## src/rtl/vote_booth_arbiter.sv

```systemverilog
// vote_booth_arbiter: round-robin arbiter sharing one ballot counter among NUM_BOOTHS booths.
// Optional VOTE_ARB_STATS_EN adds saturating accepted/rejected counters.
module vote_booth_arbiter #(
    parameter int NUM_BOOTHS     = 4,
    parameter int TIMEOUT        = 8,
    parameter int RELEASE_CYCLES = 2,
    localparam int IW = (NUM_BOOTHS > 1) ? $clog2(NUM_BOOTHS) : 1,
    localparam int TW = $clog2(TIMEOUT),
    localparam int RW = (RELEASE_CYCLES > 1) ? $clog2(RELEASE_CYCLES) : 1
) (
    input  logic                    clk,
    input  logic                    reset,
    input  logic [NUM_BOOTHS-1:0]   booth_req,
    input  logic [4*NUM_BOOTHS-1:0] booth_voter_id,
    input  logic [2*NUM_BOOTHS-1:0] booth_choice,
    input  logic                    voting_enabled,
    input  logic                    busy,
    output logic [NUM_BOOTHS-1:0]   booth_ack,
    output logic                    booth_accepted,
    output logic [3:0]              voter_id,
`ifdef VOTE_ARB_STATS_EN
    output logic [7:0]              accepted_count,
    output logic [7:0]              rejected_count,
`endif
    output logic                    vote_a,
    output logic                    vote_b,
    output logic                    vote_c,
    output logic                    grant_valid,
    output logic [IW-1:0]           grant_idx
);
    typedef enum logic [1:0] {IDLE, PRESENT, RELEASE, DONE} state_t;

    state_t                  state_q;
    logic [NUM_BOOTHS-1:0]   ack_q;
    logic                    accepted_q, acc_q, va_q, vb_q, vc_q, gv_q;
    logic [3:0]              voter_id_q;
    logic [IW-1:0]           grant_idx_q, last_q, pick;
    logic [TW-1:0]           to_q;
    logic [RW-1:0]           rel_q;
    logic                    found;
    logic [1:0]              pick_choice;
    logic [3:0]              pick_id;
`ifdef VOTE_ARB_STATS_EN
    logic [7:0]              acc_cnt_q, rej_cnt_q;
`endif

    // Descending scan so the nearest booth after last_q overwrites farther ones.
    always_comb begin
        pick  = '0;
        found = 1'b0;
        for (int k = NUM_BOOTHS; k >= 1; k--) begin
            if (booth_req[(int'(last_q) + k) % NUM_BOOTHS]) begin
                pick  = IW'((int'(last_q) + k) % NUM_BOOTHS);
                found = 1'b1;
            end
        end
    end

    assign pick_choice = booth_choice[2*pick +: 2];
    assign pick_id     = booth_voter_id[4*pick +: 4];

    always_ff @(posedge clk or posedge reset) begin
        if (reset) begin
            state_q     <= IDLE;
            ack_q       <= '0;
            accepted_q  <= 1'b0;
            acc_q       <= 1'b0;
            {va_q, vb_q, vc_q} <= 3'b000;
            gv_q        <= 1'b0;
            voter_id_q  <= '0;
            grant_idx_q <= '0;
            last_q      <= IW'(NUM_BOOTHS - 1);
            to_q        <= '0;
            rel_q       <= '0;
`ifdef VOTE_ARB_STATS_EN
            acc_cnt_q   <= '0;
            rej_cnt_q   <= '0;
`endif
        end else begin
            ack_q      <= '0;
            accepted_q <= 1'b0;
            case (state_q)
                IDLE: if (voting_enabled && found) begin
                    gv_q        <= 1'b1;
                    grant_idx_q <= pick;
                    voter_id_q  <= pick_id;
                    acc_q       <= 1'b0;
                    to_q        <= '0;
                    {va_q, vb_q, vc_q} <= {pick_choice == 2'd1, pick_choice == 2'd2, pick_choice == 2'd3};
                    state_q     <= (pick_choice == 2'd0) ? DONE : PRESENT;
                end
                PRESENT: if (busy || !voting_enabled || to_q == TW'(TIMEOUT - 1)) begin
                    acc_q   <= busy;
                    {va_q, vb_q, vc_q} <= 3'b000;
                    rel_q   <= '0;
                    state_q <= RELEASE;
                end else begin
                    to_q <= to_q + 1'b1;
                end
                RELEASE: if (rel_q == RW'(RELEASE_CYCLES - 1)) begin
                    ack_q      <= NUM_BOOTHS'(1) << grant_idx_q;
                    accepted_q <= acc_q;
                    state_q    <= DONE;
                end else begin
                    rel_q <= rel_q + 1'b1;
                end
                default: if (ack_q == '0) begin
                    // Invalid-choice path arrives here without an ack yet; emit it now.
                    ack_q      <= NUM_BOOTHS'(1) << grant_idx_q;
                    accepted_q <= acc_q;
                end else begin
                    gv_q       <= 1'b0;
                    voter_id_q <= '0;
                    last_q     <= grant_idx_q;
                    state_q    <= IDLE;
`ifdef VOTE_ARB_STATS_EN
                    if (accepted_q && acc_cnt_q != 8'hff) acc_cnt_q <= acc_cnt_q + 1'b1;
                    if (!accepted_q && rej_cnt_q != 8'hff) rej_cnt_q <= rej_cnt_q + 1'b1;
`endif
                end
            endcase
        end
    end

    assign booth_ack      = ack_q;
    assign booth_accepted = accepted_q;
    assign voter_id       = voter_id_q;
    assign vote_a         = va_q;
    assign vote_b         = vb_q;
    assign vote_c         = vc_q;
    assign grant_valid    = gv_q;
    assign grant_idx      = grant_idx_q;
`ifdef VOTE_ARB_STATS_EN
    assign accepted_count = acc_cnt_q;
    assign rejected_count = rej_cnt_q;
`endif
endmodule

```

## config.mk

```make
export PLATFORM = ihp-sg13g2
export DESIGN_NAME = vote_booth_arbiter
export DESIGN_NICKNAME = d
export VERILOG_FILES = /design/src/rtl/vote_booth_arbiter.sv
export SDC_FILE = /design/constraint.sdc
export NUM_CORES = 1
export LEC_CHECK = 0
export ABC_CLOCK_PERIOD_IN_PS = 1400
export CAP_MARGIN = 20
export CORE_MARGIN = 24
export CORE_UTILIZATION = 53
export DETAILED_ROUTE_END_ITERATION = 10
export DONT_BUFFER_PORTS = 1
export PLACE_DENSITY = 0.74
export REMOVE_ABC_BUFFERS = 1
export SYNTH_ARGS = -nofsm -noshare
export SYNTH_HDL_FRONTEND = slang
export SYNTH_SLANG_ARGS = --single-unit
```

## constraint.sdc

```tcl
create_clock -name clk -period 1.4 [get_ports clk]
set_input_delay 0.35 -clock clk [delete_from_list [all_inputs] [get_ports clk]]
set_output_delay 0.35 -clock clk [all_outputs]
set_load 0.03 [all_outputs]
```

### Word-level counts from Yosys, hierarchy flattened

Cells that the tools add are included.
W data, S select, Z words.

* bitwise logic cells: 7
* $add $sub $neg: 6
* equality and inequality tests: 12
* $lt $le $gt $ge: 4
* multiplexer cells: 53
* reductions and logical operators: 23
* shifts and indexed selects: 3

Operators by type and width (number)
* $mux W1: 23
* $mux W2: 9
* $lt A3 B4 Y1 const B: 4
* $mux W4: 4
* $pmux W4 S2: 2
* $shiftx A16 B5 Y4: 1
* $pmux W1 S2: 7
* $reduce_or A2 Y1: 6
* $reduce_and A3 Y1: 3
* $bmux W1 S2: 4
* $ne A2 B2 Y1 const B: 4
* $shiftx A8 B4 Y2: 1
* $eq A2 B2 Y1 const B: 3
* $mux W3: 2
* $pmux W2 S3: 1
* $pmux W3 S2: 1
* $reduce_and A2 Y1: 3
* $add A2 B1 Y2 const B: 2
* $add A2 B2 Y2 const B: 2
* $and A1 B1 Y1 const A: 4
* $eq A2 B1 Y1 const B: 2
* $logic_not A2 Y1: 2
* $logic_not A4 Y1: 1
* $ne A4 B1 Y1 const B: 1
* other kinds (12): 16

* logic and storage cells: 121
* output and inout bits: 15
* register bits: 24
* bits of input ports: 32

### Longest topological paths before layout

Gate-level depths: netlist of the first run.

* depth in word-level cells: 15
* mapped depth: 7
* depth with buffers taken out: 6

### Worst setup path after synthesis of the first run

Ideal clock, no wire load.

* kind: input to register
* start: input port booth_req[1]
* end: register state_q[1]
* cell stages on the path: 7
* data required time: 1283 ps
* arrival: 1206 ps
* path slack: 77 ps
* setup time: 117 ps
* path buffers: 1
* cell sequence: nor2b_1 a21oi_1 o21ai_1 buf_4 mux4_1 nor4_2 a21o_1

* cells in the longest elaborated chain, start to end: 12
* elaborated cells between the ends (all ways): 28
* those cells by class: eq/ne (1); shift (1); mux (23); reduce/logical (3)

RTL lines
* start, declared: RTL line 13 `input logic [NUM_BOOTHS-1:0] booth_req,`
* $bmux W1 S2: RTL line 52 `if (booth_req[(int'(last_q) + k) % NUM_BOOTHS]) begin`
* $mux W1 (not written as such) (2 in a row): RTL line 52
* $mux W2 (4 in a row): RTL line 52
* $shiftx A8 B4 Y2: RTL line 59 `assign pick_choice = booth_choice[2*pick +: 2];`
* $logic_not A2 Y1: RTL line 90 `state_q <= (pick_choice == 2'd0) ? DONE : PRESENT;`
* $mux W2: RTL line 90
* $mux W2: RTL line 83 `IDLE: if (voting_enabled && found) begin`
* $pmux W2 S3: RTL line 82 `case (state_q)`
* end signal, assigned: RTL line 90
* end, declared: RTL line 33 `state_t state_q;`

Parallel ways exist; a longest one is shown, timed or not. The select of a mux whose other input is x is not followed.
A chain may end at the register's enable or synchronous reset.

### Worst setup path in the final report of the first run

* start: register last_q[1]
* end: register state_q[1]

* cells in the longest elaborated chain, start to end: 13
* elaborated cells between the ends (all ways): 32
* those cells by class: add/sub (4); eq/ne (1); shift (1); mux (23); reduce/logical (3)

RTL lines
* start, declared: RTL line 37 `logic [IW-1:0] grant_idx_q, last_q, pick;`
* start signal, assigned: RTL line 72 `last_q <= IW'(NUM_BOOTHS - 1);`
* start signal, assigned: RTL line 114 `last_q <= grant_idx_q;`
* $add A2 B1 Y2: RTL line 52, 53
* $bmux W1 S2: RTL line 52
* $mux W1 (not written as such) (2 in a row): RTL line 52
* $mux W2 (4 in a row): RTL line 52
* $shiftx A8 B4 Y2: RTL line 59
* $logic_not A2 Y1: RTL line 90
* $mux W2: RTL line 90
* $mux W2: RTL line 83
* $pmux W2 S3: RTL line 82

Parallel ways exist; a longest one is shown, timed or not. The select of a mux whose other input is x is not followed.

==> results.tsv, run 1 <==
stage	metric	value	unit
outcome	status	finished clean	
worst_setup_path	rr_startpoint	last_q[1]	
finish	diodes	0	
worst_setup_path	worstSetupEndpointType	flip-flop	
synthesis	yosys-top-cells-area	dfrbpq_1, mux4_1, nand2_1, o21ai_1, a21oi_1	
finish	fin_util	60.6	%
worst_setup_path	reg2reg_depth	7	
power	vdd_drop_max	9.89	mV
finish	syn_to_final_growth	5.69	%
detailed_routing	drc_errors	0	
floorplan	taps	0	
clock_network	postCtsHoldBufs	0	
detailed_routing	drt-metal2-wl	2450	µm
synthesis	synthFlopType	dfrbpq_1	
hold_path	hp-start	acc_q	
floorplan	fp.dieArea	0.0129	mm²
hold_path	hp-class	flip-flop to flip-flop	
sta	drv_fanout	0	
sta	max_freq	769	MHz
floorplan	start_util	57.4	%
global_routing	grt_pass1_wl	6750	µm
clock_network	clockBufferDepth	2	
worst_setup_path	crit_fanout	6	
worst_setup_path	worstSetupStartpoint	last_q[1]	
worst_setup_path	criticalPathCategory	flip-flop to flip-flop	
finish	nFillCells	211	
synthesis	synthTopCellsByCount	dfrbpq_1, nand2_1, inv_1, o21ai_1, nor2_1	
synthesis	synth.distinct_cells	23	
clock_network	worstSkewPairLatency	200	ps
place	hpwl	3760	µm
synthesis	synthCells	122	
sta	maxSlewHeadroom	87.2	%
detailed_routing	detail_route.wl_per_cell	32.6	µm
synthesis	yosysMostFrequentCell	dfrbpq_1	
power	cellPowerDensity	1080	mW/mm²
power	p_leak	106	nW
synthesis	yosysSeqAreaShare	51.9	%
clock_network	cts_made_buffers	5	
clock_network	cts.sinks	24	
worst_setup_path	r2r_slack	100	ps
synthesis	synth_top_area_share	51.9	%
sta	whs	297	ps
detailed_routing	metal4_length	89	µm
floorplan	rows	16	
floorplan	die_w	113	µm
sta	period_share	92.9	%
worst_setup_path	reg2reg_to	state_q[1]	
detailed_routing	top_layer	Metal4	
run	max_cap_viol_count	0	
worst_setup_path	cp-start-kind	flip-flop	
place	io_buffers	0	
clock_network	htree_levels	2	
global_routing	grt_pass1_vias	959	
detailed_routing	routed_wl	4500	µm
synthesis	ys_ff_latch	24	
worst_setup_path	crit_required	1490	ps
synthesis	yosysWarningCount	1	
detailed_routing	drt_first_pass_iters	4	
clock_network	cts_tree	done	
power	power	2.60	mW
global_routing	grt_start_max_net_pins	9	
global_routing	grt.overflow.total	0	
synthesis	syn-cell-area	0.00226	mm²
finish	nets	172	
global_routing	antenna_found_initial	0	
worst_setup_path	crit_arrival	1390	ps
sta	worst_pin_slew	321	ps
sta	final_hold_viol_count	0	
sta	post-route-min-period	1300	ps
floorplan	core_region_area	0.00395	mm²
clock_network	clk_pin_slew	70	ps
place	place.gp.congestion	0.620	
floorplan	io_pins	47	
sta	tns	0	ps
global_routing	grtUsageTotal	5.15	%
sta	slew_viol_final	0	
detailed_routing	vias	927	
floorplan	die_h	113	µm
synthesis	syn_avg_cell_area	18.6	µm²
detailed_routing	drt_iter0_markers	51	
sta	finalSetupViolCount	0	
worst_setup_path	cp-endpoint	state_q[1]	
sta	fin_skew	4.59	ps
detailed_routing	wl_metal3	1970	µm
synthesis	synth_top_area_cell	dfrbpq_1	
clock_network	cts-root-buf	buf_2	
detailed_routing	ant_nets	0	
finish	drive_gt1_share	7.25	%
detailed_routing	via_per_inst	6.72	
==> per-stage QoR <==
stage,cell area (µm²),cells,setup WS (ps)
final,2390,138,99.0
after global routing,2390,138,-3.38
after CTS,2380,136,61.6
after detailed placement,2330,131,-5.37
after global placement,2330,131,78.4
after floorplan,2240,119,-305
==> state kept, by name, indices dropped and copies added (netlist names) <==
name / flops
to_q: 3
vote_a: 1
voter_id: 4
grant_idx: 2
last_q: 2
grant_valid: 1
vote_b: 1
vote_c: 1
rel_q: 1
booth_ack: 4
booth_accepted: 1
acc_q: 1
state_q: 2
==> per-layer routing <==
layer | vias to the layer above | GRT usage [%]
Metal1 | 488 | -
Metal2 | 420 | 13.5
Metal3 | 19 | 7.80
Metal4 | 0 | 0
Metal5 | - | 0
==> cell families after synthesis <==
logic type,synth area share (%)
buf+inv,3.69
compound gates,8.89
flops,51.9
xor+xnor,0.641
simple gates,20.7
mux,14.2
==> repair_timing <==
| item | CTS | global route |
|---|---|---|
| setup buffers | 0 | 2 |
| gates resized for setup | 0 | 1 |
| setup endpoints to repair | 0 | 7 |
==> power by group <==
group	switching [mW]	internal, mW
clock	0.132	0.0714
sequential	0.318	1.34
combinational	0.346	0.383
total	0.797	1.80
==> worst max-delay path, cell delays in order (launching register included) <==
cell and delay, ps:
dfrbpq_2 230, nand2b_1 110, a21oi_1 90, o21ai_1 150
buf_4 150, mux4_1 250, nor4_2 130, a21o_1 90
==> final cells by class <==
class	count	area (µm²)	area share, %
clock buffer	5	45.4	1.90
multi-input combinational	85	1010	42.0
inverter	10	54.4	2.27
timing repair buffer	14	111	4.62
sequential	24	1180	49.2
==> cells in the final DEF, fill, tap and decap left out <==
cell type and n:
dfrbpq_1 23, nand2_1 18, buf_1 12, inv_1 10, o21ai_1 10, nor2_1 8
a21oi_1 7, mux4_1 7, nand3_1 7, buf_2 6, nand2b_1 5, nor3_1 3
nor2b_1 3, mux2_1 3, nor4_1 2, a22oi_1 2, nand3b_1 2, and2_1 2
a21o_1 2, and3_1 1, nor3_2 1, xor2_1 1, nor4_2 1, dfrbpq_2 1
buf_4 1
==> worst min-delay path by stage <==
stage / endpoint / slack [ps] / cells past startpoint
CTS: booth_accepted / 300 / 2
detailed placement: to_q[2] / 290 / 2
global route: rel_q / 310 / 3
global placement: to_q[2] / 280 / 2
finish: booth_accepted / 300 / 2
floorplan: booth_accepted / 270 / 2
Note: power is estimated with default switching activity, not from simulation.
==> run 2, diff against run 1 <==
CAP_MARGIN = 0   (was 20)
CORE_MARGIN = not set   (was 24)
==> run 2 against run 1 <==
Cell area shrank 0.61%. Core utilization increased by 0.079 points. Register-to-register slack improved by 20 ps. First-iteration DRC count is 2.0% higher. Non-clock buffer count shrank 3. Clock-buffer cell count unchanged. Final cell count is 2.2% lower. Largest cell class unchanged. Via count fell by 4.1%. Largest power group unchanged. Die area decreased by 22%.
==> results.tsv, run 2 (same netlist as run 1, synthesis figures left out) <==
stage	metric	value	unit	change
floorplan	rows	16		unchanged
finish	syn_to_final_growth	5.05	%	
clock_network	postCtsHoldBufs	0		unchanged
sta	final_hold_viol_count	0		unchanged
floorplan	start_util	57.8	%	+0.42 points
sta	drv_fanout	0		unchanged
place	place.gp.congestion	0.604		-2.6%
finish	fin_util	60.7	%	+0.079 points
sta	maxSlewHeadroom	88.0	%	+0.84 points
floorplan	taps	0		unchanged
hold_path	hp-class	flip-flop to flip-flop		
detailed_routing	drc_errors	0		unchanged
global_routing	grt_pass1_vias	933		-2.7%
worst_setup_path	r2r_slack	120	ps	+20 ps
clock_network	cts_tree	done		
sta	max_freq	780	MHz	+1.5%
power	p_leak	109	nW	+2.6%
clock_network	cts_resized	0		unchanged
power	power	2.58	mW	-0.72%
finish	seq_area	0.00118	mm²	-0.15%
worst_setup_path	rr_startpoint	last_q[1]		
detailed_routing	routed_wl	4000	µm	-11%
place	place_area	0.00233	mm²	about the same
clock_network	cts_made_buffers	5		unchanged
global_routing	grtUsageTotal	6.20	%	+1.0 points
worst_setup_path	worstSetupEndpointType	flip-flop		
detailed_routing	vias	889		-4.1%
outcome	status	finished clean		
worst_setup_path	reg2reg_depth	8		+1
sta	finalSetupViolCount	0		unchanged
clock_network	clockBufferDepth	2		unchanged
clock_network	worstSkewPairLatency	200	ps	about the same
finish	stdcell_count	135		-2.2%
finish	nets	169		-1.7%
place	io_buffers	0		unchanged
worst_setup_path	cp-endpoint	vote_a		
detailed_routing	detail_route.wl_per_cell	29.6	µm	-9.2%
place	hpwl	3340	µm	-11%
power	vdd_drop_max	9.51	mV	-3.9%
global_routing	grt_pass1_wl	6420	µm	-4.8%
finish	multi_input_area	0.00101	mm²	unchanged
sta	period_share	91.6	%	-1.3 points
detailed_routing	drt_first_pass_iters	4		unchanged
sta	slew_viol_final	0		unchanged
sta	worst_pin_slew	300	ps	-21.0 ps
floorplan	die_h	100	µm	-11%
worst_setup_path	crit_arrival	1350	ps	-40 ps
finish	final_common_cell	dfrbpq_1		
global_routing	grt.overflow.total	0		unchanged
floorplan	io_pins	47		unchanged
finish	final_cell_mix	dfrbpq_1, nand2_1, inv_1, o21ai_1, buf_1		
clock_network	htree_levels	2		unchanged
floorplan	fp.dieArea	0.0101	mm²	-22%
worst_setup_path	worstSetupStartpoint	last_q[1]		
sta	post-route-min-period	1280	ps	-18.6 ps
clock_network	post-cts-setup-buffers	0		unchanged
worst_setup_path	crit_fanout	6		unchanged
floorplan	die_w	100	µm	-11%
finish	fin_area	0.00238	mm²	-0.61%
detailed_routing	via_per_inst	6.59		-2.0%
sta	whs	305	ps	+7.73 ps
worst_setup_path	cp-start-kind	flip-flop		
global_routing	antenna_found_initial	0		unchanged
finish	diodes	0		unchanged
clock_network	cts-root-buf	buf_2		
clock_network	cts.sinks	24		unchanged
detailed_routing	ant_nets	0		unchanged
worst_setup_path	crit_required	1470	ps	-20 ps
place	dp.cells	130		-0.76%
power	cellPowerDensity	1080	mW/mm²	-0.12%
finish	nFillCells	201		-4.7%
clock_network	clk_pin_slew	60	ps	about the same
hold_path	hold_path_depth	2		unchanged
global_routing	grt_start_max_net_pins	9		unchanged
worst_setup_path	reg2reg_to	vote_a		
sta	fin_skew	6.23	ps	+1.64 ps
run	max_cap_viol_count	0		unchanged
worst_setup_path	criticalPathCategory	flip-flop to flip-flop		
finish	drive_gt1_share	6.67	%	-0.58 points
sta	rsz0062_at_grt	no		
floorplan	core_region_area	0.00392	mm²	-0.74%
detailed_routing	drt_iter0_markers	52		+2.0%
-- run 2: changes by cell type in the layout (fill, tap and decap cells not counted), sizes merged --
cell,change
buf,-3
-- run 2: worst min-delay path by stage --
stage            start             end
6_report         acc_q  booth_accepted
5_1_grt           busy           rel_q
4_1_cts          acc_q  booth_accepted
3_5_place_dp     acc_q  booth_accepted
3_3_place_gp   to_q[2]         to_q[2]
2_1_floorplan    acc_q  booth_accepted
-- run 2: layout make-up --
type | count | share of cell area (%)
clock buffer | 5 | 1.91
inverter | 10 | 2.29
multi-input combinational | 85 | 42.3
sequential | 24 | 49.4
timing repair buffer | 11 | 4.12
-- run 2: through the flow --
stage          worst slack, ps  setup TNS [ps]
2_1_floorplan             -305           -1570
3_3_place_gp              49.5               0
3_5_place_dp              15.2               0
4_1_cts                    107               0
5_1_grt                   8.85               0
6_report                   118               0
-- run 2: power by group --
group	total, mW	internal [mW]	switching, mW
Clock	0.199	0.0714	0.128
Sequential	1.67	1.34	0.328
Combinational	0.708	0.381	0.327
Total	2.58	1.79	0.783
-- run 2: routing by layer --
| metal | routed length (µm) | track usage, % | up-vias |
|---|---|---|---|
| Metal1 | - | - | 480 |
| Metal2 | 2150 | 16.1 | 388 |
| Metal3 | 1750 | 9.53 | 19 |
| Metal4 | 81 | 0 | 2 |
| Metal5 | 15 | 0 | - |
-- run 2: worst max-delay path: stages (launching register included) --
cell and delay [ps]:
dfrbpq_1 220, mux2_1 170, a22oi_1 80, o21ai_1 100
buf_8 110, mux4_1 220, buf_1 100, nand2b_1 60
o21ai_1 70
==> run 3, diff against run 2 <==
==> constraint.sdc (replaced) <==
create_clock -name clk -period 1.4 [get_ports clk]
set_input_delay 0.07 -clock clk [delete_from_list [all_inputs] [get_ports clk]]
set_output_delay 0.07 -clock clk [all_outputs]
set_load 0.03 [all_outputs]
==> run 3 against run 2 <==
Via count up 1.6%. Setup slack better by 13 ps. Clock-buffer cell count unchanged. Non-clock buffer count down 3. Core utilization down 0.74 points. Sequential share of layout area up 0.69 points. Final cell count down 2.2%. Sequential cell count unchanged. Critical path type unchanged. Largest power group unchanged.
==> results.tsv, run 3 (same netlist as run 1, synthesis figures left out) <==
stage	metric	value	unit	change
floorplan	rows	16		unchanged
sta	fin_skew	9.47	ps	+3.23 ps
worst_setup_path	rr_startpoint	last_q[1]		
worst_setup_path	cp-endpoint	state_q[1]		
worst_setup_path	slowest_stage	mux4_1		
floorplan	io_pins	47		unchanged
clock_network	cts-root-buf	buf_2		
sta	drv_fanout	0		unchanged
sta	post-route-min-period	1270	ps	-12.8 ps
global_routing	grt_pass1_wl	6150	µm	-4.3%
global_routing	grt_start_max_net_pins	9		unchanged
sta	max_freq	788	MHz	+1.0%
detailed_routing	via_per_inst	6.84		+3.9%
worst_setup_path	crit_required	1490	ps	+20 ps
worst_setup_path	worstSetupStartpoint	last_q[1]		
sta	finalSetupViolCount	0		unchanged
worst_setup_path	path_delay_family	compound AO/OA/AOI/OAI gates		
finish	drive_gt1_share	7.58	%	+0.91 points
place	hpwl	3280	µm	-2.0%
power	p_switching	788	µW	+0.58%
sta	worst_pin_slew	312	ps	+11.9 ps
clock_network	cts_tree	done		
worst_setup_path	worstSetupEndpointType	flip-flop		
power	internal_power	1.78	mW	-0.63%
finish	diodes	0		unchanged
finish	final_cell_mix	dfrbpq_1, nand2_1, inv_1, o21ai_1, nor2_1		
power	p_leak	108	nW	-0.57%
clock_network	worstSkewPairLatency	200	ps	about the same
clock_network	cts.sinks	24		unchanged
power	p_clk_share	8.1	%	+0.4 points
power	cellPowerDensity	1090	mW/mm²	+0.97%
worst_setup_path	crit_fanout	7		+1
power	seqPwrFrac	65.2	%	+0.4 points
detailed_routing	routed_wl	4050	µm	+1.3%
power	power	2.57	mW	-0.26%
floorplan	start_util	57.8	%	unchanged
worst_setup_path	crit_arrival	1360	ps	about the same
sta	period_share	90.7	%	-0.92 points
worst_setup_path	cp-start-kind	flip-flop		
worst_setup_path	crit_chain	nand2b_1 > a21oi_1 > o21ai_1 > buf_4 > mux4_1 > nor4_2 > a21o_1		
sta	slew_viol_final	0		unchanged
clock_network	htree_levels	2		unchanged
worst_setup_path	reg2reg_to	state_q[1]		
finish	final_common_cell	dfrbpq_1		
run	max_cap_viol_count	0		unchanged
worst_setup_path	critical_path_buf_inv_count	1		-1
floorplan	die_h	100	µm	unchanged
worst_setup_path	cp.depth	7		-1
sta	final_hold_viol_count	0		unchanged
power	swShare	30.6	%	+0.26 points
detailed_routing	drc_errors	0		unchanged
finish	fin_util	60.0	%	-0.74 points
worst_setup_path	criticalPathCategory	flip-flop to flip-flop		
worst_setup_path	r2r_slack	130	ps	about the same
clock_network	clk_pin_slew	70	ps	about the same
place	place.gp.congestion	0.607		+0.51%
floorplan	die_w	100	µm	unchanged
outcome	status	finished clean		
global_routing	antenna_found_initial	0		unchanged
power	vdd_drop_max	6.83	mV	-28%
detailed_routing	detail_route.wl_per_cell	30.7	µm	+3.6%
sta	maxSlewHeadroom	87.5	%	-0.47 points
global_routing	grt.overflow.total	0		unchanged
hold_path	hp-class	primary input to flip-flop		
clock_network	clockBufferDepth	2		unchanged
worst_setup_path	reg2reg_depth	7		-1
detailed_routing	drt_first_pass_iters	4		unchanged
sta	rsz0062_at_grt	no		
floorplan	taps	0		unchanged
floorplan	fp.dieArea	0.0101	mm²	unchanged
detailed_routing	drt_iter0_markers	30		-42%
floorplan	core_region_area	0.00392	mm²	unchanged
global_routing	grt_pass1_vias	944		+1.2%
detailed_routing	drt-metal2-wl	2110	µm	-2.0%
detailed_routing	metal4_length	55	µm	-32%
detailed_routing	ant_nets	0		unchanged
detailed_routing	vias	903		+1.6%
finish	nets	166		-1.8%
worst_setup_path	slowest_delay	270	ps	+50 ps
power	p_comb_share	26.7	%	-0.8 points
clock_network	cts_made_buffers	5		unchanged
global_routing	grtUsageTotal	5.97	%	-0.23 points
place	io_buffers	0		unchanged
finish	syn_to_final_growth	3.77	%	
detailed_routing	wl_metal3	1880	µm	+7.8%
clock_network	postCtsHoldBufs	0		unchanged
[run 3: power groups by stage]
stage,Combinational (mW),Clock [mW],Sequential (mW)
3_5_place_dp,0.670,0,1.70
5_1_grt,0.756,0.240,1.71
3_3_place_gp,0.659,0,1.70
6_report,0.686,0.208,1.68
4_1_cts,0.677,0.217,1.68
2_1_floorplan,0.566,0,1.63
[run 3: stage by stage]
| step | TNS [ps] | instances | instance area [µm²] | hold slack, ps | setup WS (ps) |
|---|---|---|---|---|---|
| 2_1_floorplan | -624 | 119 | 2240 | 220 | -187 |
| 3_3_place_gp | 0 | 126 | 2300 | 241 | 150 |
| 3_5_place_dp | 0 | 126 | 2300 | 242 | 91.6 |
| 4_1_cts | 0 | 131 | 2340 | 24.5 | 72.3 |
| 5_1_grt | 0 | 132 | 2350 | 37.4 | 21.0 |
| 6_report | 0 | 132 | 2350 | 36.0 | 130 |
[run 3: repair_timing]
item / CTS / global route
setup buffers: 0 / 1
hold endpoints to repair: 0 / 0
gates resized for setup: 0 / 1
setup endpoints to repair: 0 / 1
[run 3: worst min path at each step]
stage | start | end | cells after the start
floorplan | busy | rel_q | 3
global placement | busy | rel_q | 3
detailed placement | busy | rel_q | 3
CTS | busy | rel_q | 3
global route | busy | rel_q | 3
finish | busy | rel_q | 3
[run 3: per-layer routing]
metal | global-route usage [%] | part of all wire (%)
Metal2 | 14.1 | 52
Metal3 | 10.2 | 47
Metal4 | 0 | 1.4
Metal5 | 0 | 0
[run 3: cell type report]
cell class	count	area (µm²)
clock buffers	5	45.4
repair buffers	8	67.1
flip-flops and latches	24	1180
multi-input cells	85	1010
inverters	10	54.4
fillers	204	1570
[run 3: tightest hold or removal path: stages]
cell and delay [ps]:
nor2b_1 30, nand2_1 50, a21oi_1 60
